## config.mk

```make
export PLATFORM = ihp-sg13g2
export DESIGN_NAME = register_file
export DESIGN_NICKNAME = d
export VERILOG_FILES = /design/src/rtl/regfile_pkg.sv /design/src/rtl/register_word.sv /design/src/rtl/register_file.sv
export SDC_FILE = /design/constraint.sdc
export NUM_CORES = 2
export LEC_CHECK = 0
export BUFFER_PORTS_ARGS = -buffer_cell sg13g2_buf_2
export CORE_MARGIN = 24
export CORE_UTILIZATION = 31
export DETAILED_ROUTE_END_ITERATION = 8
export PLACE_DENSITY_LB_ADDON = 0.08
export SLEW_MARGIN = 20
export SYNTH_ARGS = -nofsm -noshare
export SYNTH_HDL_FRONTEND = slang
export SYNTH_SLANG_ARGS = --single-unit
```

## constraint.sdc

```tcl
create_clock -name clk -period 1.5 [get_ports clk]
set_input_delay 0.225 -clock clk [delete_from_list [all_inputs] [get_ports clk]]
set_output_delay 0.225 -clock clk [all_outputs]
set_load 0.01 [all_outputs]
```

## src/rtl/regfile_pkg.sv

```systemverilog
// Shared constants and helpers for the register file.
package regfile_pkg;

   localparam int unsigned RF_WIDTH = 32;
   localparam int unsigned RF_DEPTH = 32;

   // Index width for a given register count; never narrower than one bit.
   function automatic int unsigned rf_addr_w(input int unsigned depth);
      return (depth <= 2) ? 1 : $clog2(depth);
   endfunction

endpackage

```

## src/rtl/register_word.sv

```systemverilog
// One storage row of the register file: WIDTH bits, async active-low clear, write enable.
module register_word #(
   parameter int unsigned WIDTH = 32
) (
   input  logic             i_clk,
   input  logic             i_rst_n,
   input  logic             i_wr_en,
   input  logic [WIDTH-1:0] i_wr_data,
   output logic [WIDTH-1:0] o_data
);

   logic [WIDTH-1:0] r_data;

   // Row storage: cleared at once on reset, loaded on an enabled edge.
   always_ff @(posedge i_clk or negedge i_rst_n) begin
      if (!i_rst_n) begin
         r_data <= '0;
      end else if (i_wr_en) begin
         r_data <= i_wr_data;
      end
   end

   assign o_data = r_data;

endmodule

```

## src/rtl/register_file.sv

```systemverilog
// Register file: one write port, two registered read ports, optional zero register.
// Build option: define REGISTER_FILE_BYPASS_EN for write-first behaviour on a same-edge
// read/write collision; the default build is read-first.
module register_file
   import regfile_pkg::*;
#(
   parameter int unsigned WIDTH    = RF_WIDTH,
   parameter int unsigned DEPTH    = RF_DEPTH,
   parameter bit          ZERO_REG = 1'b1,
   localparam int unsigned ADDR_W  = rf_addr_w(DEPTH)
) (
   input  logic              clk,
   input  logic              rst_n,
   input  logic              wr_en,
   input  logic [ADDR_W-1:0] wr_addr,
   input  logic [WIDTH-1:0]  wr_data,
   input  logic              rd_en_a,
   input  logic [ADDR_W-1:0] rd_addr_a,
   input  logic              rd_en_b,
   input  logic [ADDR_W-1:0] rd_addr_b,
   output logic [WIDTH-1:0]  rd_data_a,
   output logic [WIDTH-1:0]  rd_data_b
);

   // DEPTH as an ADDR_W+1 bit value so range checks compare equal widths.
   localparam logic [ADDR_W:0] DEPTH_C = DEPTH[ADDR_W:0];

   logic             w_wr_hit;
   logic             w_rd_ok_a;
   logic             w_rd_ok_b;
   logic [WIDTH-1:0] w_rows [DEPTH];
   logic [WIDTH-1:0] w_rd_val_a;
   logic [WIDTH-1:0] w_rd_val_b;
   logic [WIDTH-1:0] r_rd_data_a;
   logic [WIDTH-1:0] r_rd_data_b;

   // A write only counts if in range and not aimed at a hardwired zero register.
   assign w_wr_hit  = wr_en && ({1'b0, wr_addr} < DEPTH_C) && !(ZERO_REG && (wr_addr == '0));
   assign w_rd_ok_a = ({1'b0, rd_addr_a} < DEPTH_C) && !(ZERO_REG && (rd_addr_a == '0));
   assign w_rd_ok_b = ({1'b0, rd_addr_b} < DEPTH_C) && !(ZERO_REG && (rd_addr_b == '0));

   for (genvar g = 0; g < DEPTH; g++) begin : g_row
      logic w_row_we;
      assign w_row_we = w_wr_hit && (wr_addr == ADDR_W'(g));

      register_word #(
         .WIDTH (WIDTH)
      ) u_word (
         .i_clk     (clk),
         .i_rst_n   (rst_n),
         .i_wr_en   (w_row_we),
         .i_wr_data (wr_data),
         .o_data    (w_rows[g])
      );
   end

   // Port A read mux; ignored writes never bypass since w_wr_hit excludes them.
   always_comb begin
      w_rd_val_a = '0;
      if (w_rd_ok_a) begin
         w_rd_val_a = w_rows[rd_addr_a];
`ifdef REGISTER_FILE_BYPASS_EN
         if (w_wr_hit && (wr_addr == rd_addr_a)) begin
            w_rd_val_a = wr_data;
         end
`endif
      end
   end

   // Port B read mux, same rules as port A.
   always_comb begin
      w_rd_val_b = '0;
      if (w_rd_ok_b) begin
         w_rd_val_b = w_rows[rd_addr_b];
`ifdef REGISTER_FILE_BYPASS_EN
         if (w_wr_hit && (wr_addr == rd_addr_b)) begin
            w_rd_val_b = wr_data;
         end
`endif
      end
   end

   // Read output registers: load on strobe, otherwise hold.
   always_ff @(posedge clk or negedge rst_n) begin
      if (!rst_n) begin
         r_rd_data_a <= '0;
         r_rd_data_b <= '0;
      end else begin
         if (rd_en_a) r_rd_data_a <= w_rd_val_a;
         if (rd_en_b) r_rd_data_b <= w_rd_val_b;
      end
   end

   assign rd_data_a = r_rd_data_a;
   assign rd_data_b = r_rd_data_b;

endmodule

```

==> Yosys cells after proc, flatten, opt, wreduce, memory -nomap -nowiden <==
Index checks and enable logic that the tools add are counted.
{ "word_totals": {"reg_bits": 1088, "latch_bits": 0, "ramBits": 0, "rom_bits": 0, "inputBits": 52, "out_inout_bits": 64, "wordCells": 114, "memories": 0} }
{ "classes": {"addsub": 0, "mul": 0, "n_div": 0, "magnitude_cmp": 2, "eq_ne": 31, "shift": 0, "mux": 8, "bitwise": 2, "n_reduce_logical": 37} }
{ "op_table": {"columns": ["op", "n"], "rows": [
  ["$bmux 32 s5", 2],
  ["$mux 32", 6],
  ["$eq 5x5->1 const B", 16],
  ["$eq 5x4->1 const B", 8],
  ["$logic_and 1x1->1", 33],
  ["$eq 5x3->1 const B", 4],
  ["$logic_not 5->1", 3],
  ["$ge 6x6->1 const B", 2],
  ["$not 5->6", 2],
  ["$eq 5x2->1 const B", 2],
  ["$eq 5x1->1 const B", 1],
  ["$logic_not 1->1", 1]
]} }

==> Longest topological paths before layout <==
{ "depth": {"depth_word": 5, "depth_mapped": 10} }

==> Hierarchy <==
Synthesis repeated with hierarchy kept, for this count alone.
{ "unflattened": {"cells_unflattened": 4475, "hier_area_um2": 112578.3} }
{ "modules_own_cells": {"columns": ["module", "n_inst", "cells_per_inst", "area_each_um2", "seq_area_each_um2"], "rows": [
  ["register_word", 32, 68, 2333.3, 1567.6],
  ["register_file", 1, 2299, 37912.2, 3135.3]
]} }

==> Least setup slack after synthesis <==
No wires, ideal clock.
{ "synth_timing": {"path_kind": "input to register", "start": "input port rd_addr_b[2]", "end": "register r_rd_data_b[10], in the netlist rd_data_b[10]", "setup_time_ps": 121, "arrival_time_ps": 1109, "required_time_ps": 1379, "setup_slack_ps": 270, "path_stages": 8, "n_path_buf": 4, "cell_sequence": "buf_16 buf_16 buf_8 buf_4 mux4_1 a22oi_1 a21oi_1 or3_1"} }
{ "synth_between": {"elab_chain_len": 5} }
{ "synth_rtl": {"columns": ["item", "line_no", "text"], "rows": [
  ["start, declared", "register_file.sv:20", "input logic [ADDR_W-1:0] rd_addr_b,"],
  ["$not 5->6 (not written as such)", "register_file.sv:74", "w_rd_val_b = w_rows[rd_addr_b];"],
  ["$bmux 32 s5", "register_file.sv:74", null],
  ["$mux 32 (not written as such) (2 in series)", "register_file.sv:74", null],
  ["$mux 32 (*)", "register_file.sv:73", "if (w_rd_ok_b) begin"],
  ["end signal, assigned", "register_file.sv:90", "if (rd_en_b) r_rd_data_b <= w_rd_val_b;"],
  ["end, declared", "register_file.sv:35", "logic [WIDTH-1:0] r_rd_data_b;"]
]} }
Every way passes the cells marked *; elsewhere a longest branch is shown, timed or not. The select of a mux whose other input is x is not followed.
A chain may end at the register's enable or synchronous reset.

==> Worst setup path after layout <==
{ "layout_timing": {"start": "input port rd_addr_b[2]", "end": "register r_rd_data_b[8], in the netlist rd_data_b[8]"} }
Same word-level chain as after synthesis.

==> metrics <==
status=finished, violations left; violated checks=max-fanout violations; clock latency on the worst-skew pair=0.44 ns; Peak Freq=668.4 MHz; min Tclk post-route=1.496 ns; Critical Path Start Type=primary input; # clock sinks=1056; post-synth top area cell=dfrbpq_1; Die Wd=629.2 um; max cap viols=0; Final TNS setup=0 ns; drt pass-1 iters=5; XOR/XNOR share of the synthesized area=0; io pins=116; Max transition margin=0.7761; first-pass GRT wire length=440.9 mm; mux cell area share after synthesis=0.3396; Slew @ Worst Pin=0.5614 ns; worst-path maximum fanout=8; Cell variety after synth=33; Routed Antenna Nets=0; Tapcells=0; post-route cell area=0.1229 mm^2; switch share=0.1955; vias=38820; largest family of logic cells by synthesized area=multiplexers; DP Worst Slack=-0.4573 ns; CTS tree=done; CTS Buf Count=181; # DRC=0; smallest setup slack after layout=0.003926 ns; most frequent cells in the layout=mux2_1, dfrbpq_1, buf_1; Internal=0.07009 W; WL final=329.7 mm; hold_sp=wr_data[3]; die area=0.3959 mm^2; RSZ-0062 raised after global routing=false; Final setup viols=0; P_leak=14380 nW; Pwr Density=709.2 mW/mm^2; WL per Instance=64.20 um; Mean Syn Cell Area=25.36 um^2; vias in the first global route=42160; share of layout cells above drive strength 1=0.1885; most common cell after layout, fill and taps aside=mux2_1; Hold Violations, Final=0; clock slew at reported path FFs=0.03 ns; Via density=7.559; Rows=153; Clock Tree Root=buf_16; sequential share of the synthesized area=0.4941; Data arrival, critical path=1.81 ns; dpl cells=4924; max-fanout violation count=1; Gate power share=0.130; Mapped Area=0.1047 mm^2; CTS max path bufs=4; core area=0.3359 mm^2; clock share of power=0.316; Yosys top cell area share=0.4941; Synth warnings=1; initial cell density of the core=0.3117; # fillers=20080; global route overflow=0; syn_nets=4181; Die Ht=629.2 um; register bit total from synthesis=1056; crit path cell chain=buf_2 -> buf_16 -> buf_4 -> buf_8 -> buf_1 -> buf_8 -> mux4_1 -> a21oi_1 -> a21oi_1 -> or3_1; CP Class=in2reg; Area Overhead vs Synth=17.36%; clock skew=0.01663 ns; Seq pwr share=0.553; dominant cells by area after synthesis=dfrbpq_1, mux2_1, mux4_1; switching power total=0.01704 W; Hold Path Class=in2reg; Final Max Tran Viols=0; drt initial violations=2117; gp weighted congestion=0.4952; Worst VDD drop=36470 uV; CP max-delay cell=buf_1; final cell count without fillers=5135; port bufs=115; post-DP HPWL=255.5 mm; Crit path largest cell delay=0.31 ns; Synth Flop Type=dfrbpq_1; Required @ worst endpoint=1.81 ns; Placed Instance Area=0.1141 mm^2; postcts setup bufs=0; largest net degree at the start of global routing=17; H-tree Lvls=5; Synth Instances=4129; Worst Setup SP=rd_addr_b[2]; initial antenna violation count=9; worst flop-to-flop path startpoint=g_row[19].u_word.o_data[13]; critical path capture point type=flip-flop; Tcrit/Tclk final=0.9974; GRT Total Usage=0.1051; Final #Nets=5184; simple-gate share of the synthesized area=0.04445; Compound-Gate Fraction of Synth Area=0.05006
[power groups by stage]
stage	sequential [W]	combinational (W)	clock [W]
floorplan	0.0472	0.00787	0
global placement	0.0485	0.0114	0
detailed placement	0.0485	0.0113	0
CTS	0.0482	0.0114	0.0277
global route	0.0487	0.0122	0.0288
finish	0.0482	0.0114	0.0276
[cell families (layout without fill, tap and decap cells)]
family	count (synthesis)	count (layout)
simple gates	546	546
compound gates	494	494
mux	1512	1512
flops	1056	1056
other cells	0	1
buf+inv	521	1526
[per-layer routing]
layer | wire [um] | vias up | GRT usage | share of wire
Metal5 | 90 | - | 0 | 0.00027
Metal4 | 4350 | 8 | 0.0006407 | 0.013
Metal3 | 154000 | 478 | 0.1784 | 0.47
Metal2 | 171200 | 19510 | 0.2470 | 0.52
Metal1 | - | 18820 | - | -
[cell type report]
class	count	area (um^2)	area share
sequential	1056	51730	0.4210
multi-input combinational	2552	45460	0.3699
timing repair buffer	1321	17170	0.1397
clock buffer	185	8392	0.06829
inverter	20	125.2	0.001019
antenna	1	5.443	0.00004430
[synth_stat cells, types with 17 or more instances]
cell	instances
mux2_1	1105
dfrbpq_1	1056
mux4_1	407
o21ai_1	223
buf_8	158
nand2b_1	151
buf_1	148
nand2_1	124
buf_4	111
a22oi_1	102
a221oi_1	95
nor2_1	93
buf_2	78
nand3_1	59
a21oi_1	57
nor2b_1	34
and2_1	18
a21o_1	17
or2_1	17
[worst max-delay path, delay by kind of cell]
kind / cells / cell delay, ns
AOI/OAI and AO/OA: 2 / 0.31
muxes: 1 / 0.23
buffers and inverters: 6 / 0.88
and+or+nand+nor: 1 / 0.16
[stage by stage]
step / hold WS, ns / util / total power [W]
after floorplan: 0.2935 / - / 0.05507
after global placement: 0.2839 / 0.3395 / 0.05988
after detailed placement: 0.2814 / 0.3396 / 0.05980
after CTS: 0.01271 / 0.3658 / 0.08730
after global routing: 0.01689 / 0.3658 / 0.08972
final: 0.1152 / 0.3658 / 0.08714
[flip-flops by register name, summed over array words and instances, names as in the netlist]
name and count:
g_row.u_word.o_data 992, rd_data_a 32, rd_data_b 32
[final timing paths]
path,endpoint,slack [ns],depth (start not counted)
max,rd_data_b[8],0.004,10
min,g_row[6].u_word.o_data[3],0.12,2
max reg2reg,rd_data_a[13],0.22,6
min reg2reg,rd_data_a[8],0.29,2
max in group asynchronous,g_row[8].u_word.o_data[28],0.32,6
min in group asynchronous,g_row[20].u_word.o_data[9],0.29,2
[timing repair]
action / in CTS / in global routing
resized for setup: 0 / 0
endpoints found under the hold margin: 83 / 0
hold buffers: 25 / 0
No activity file was read; power rests on OpenSTA's default activity.
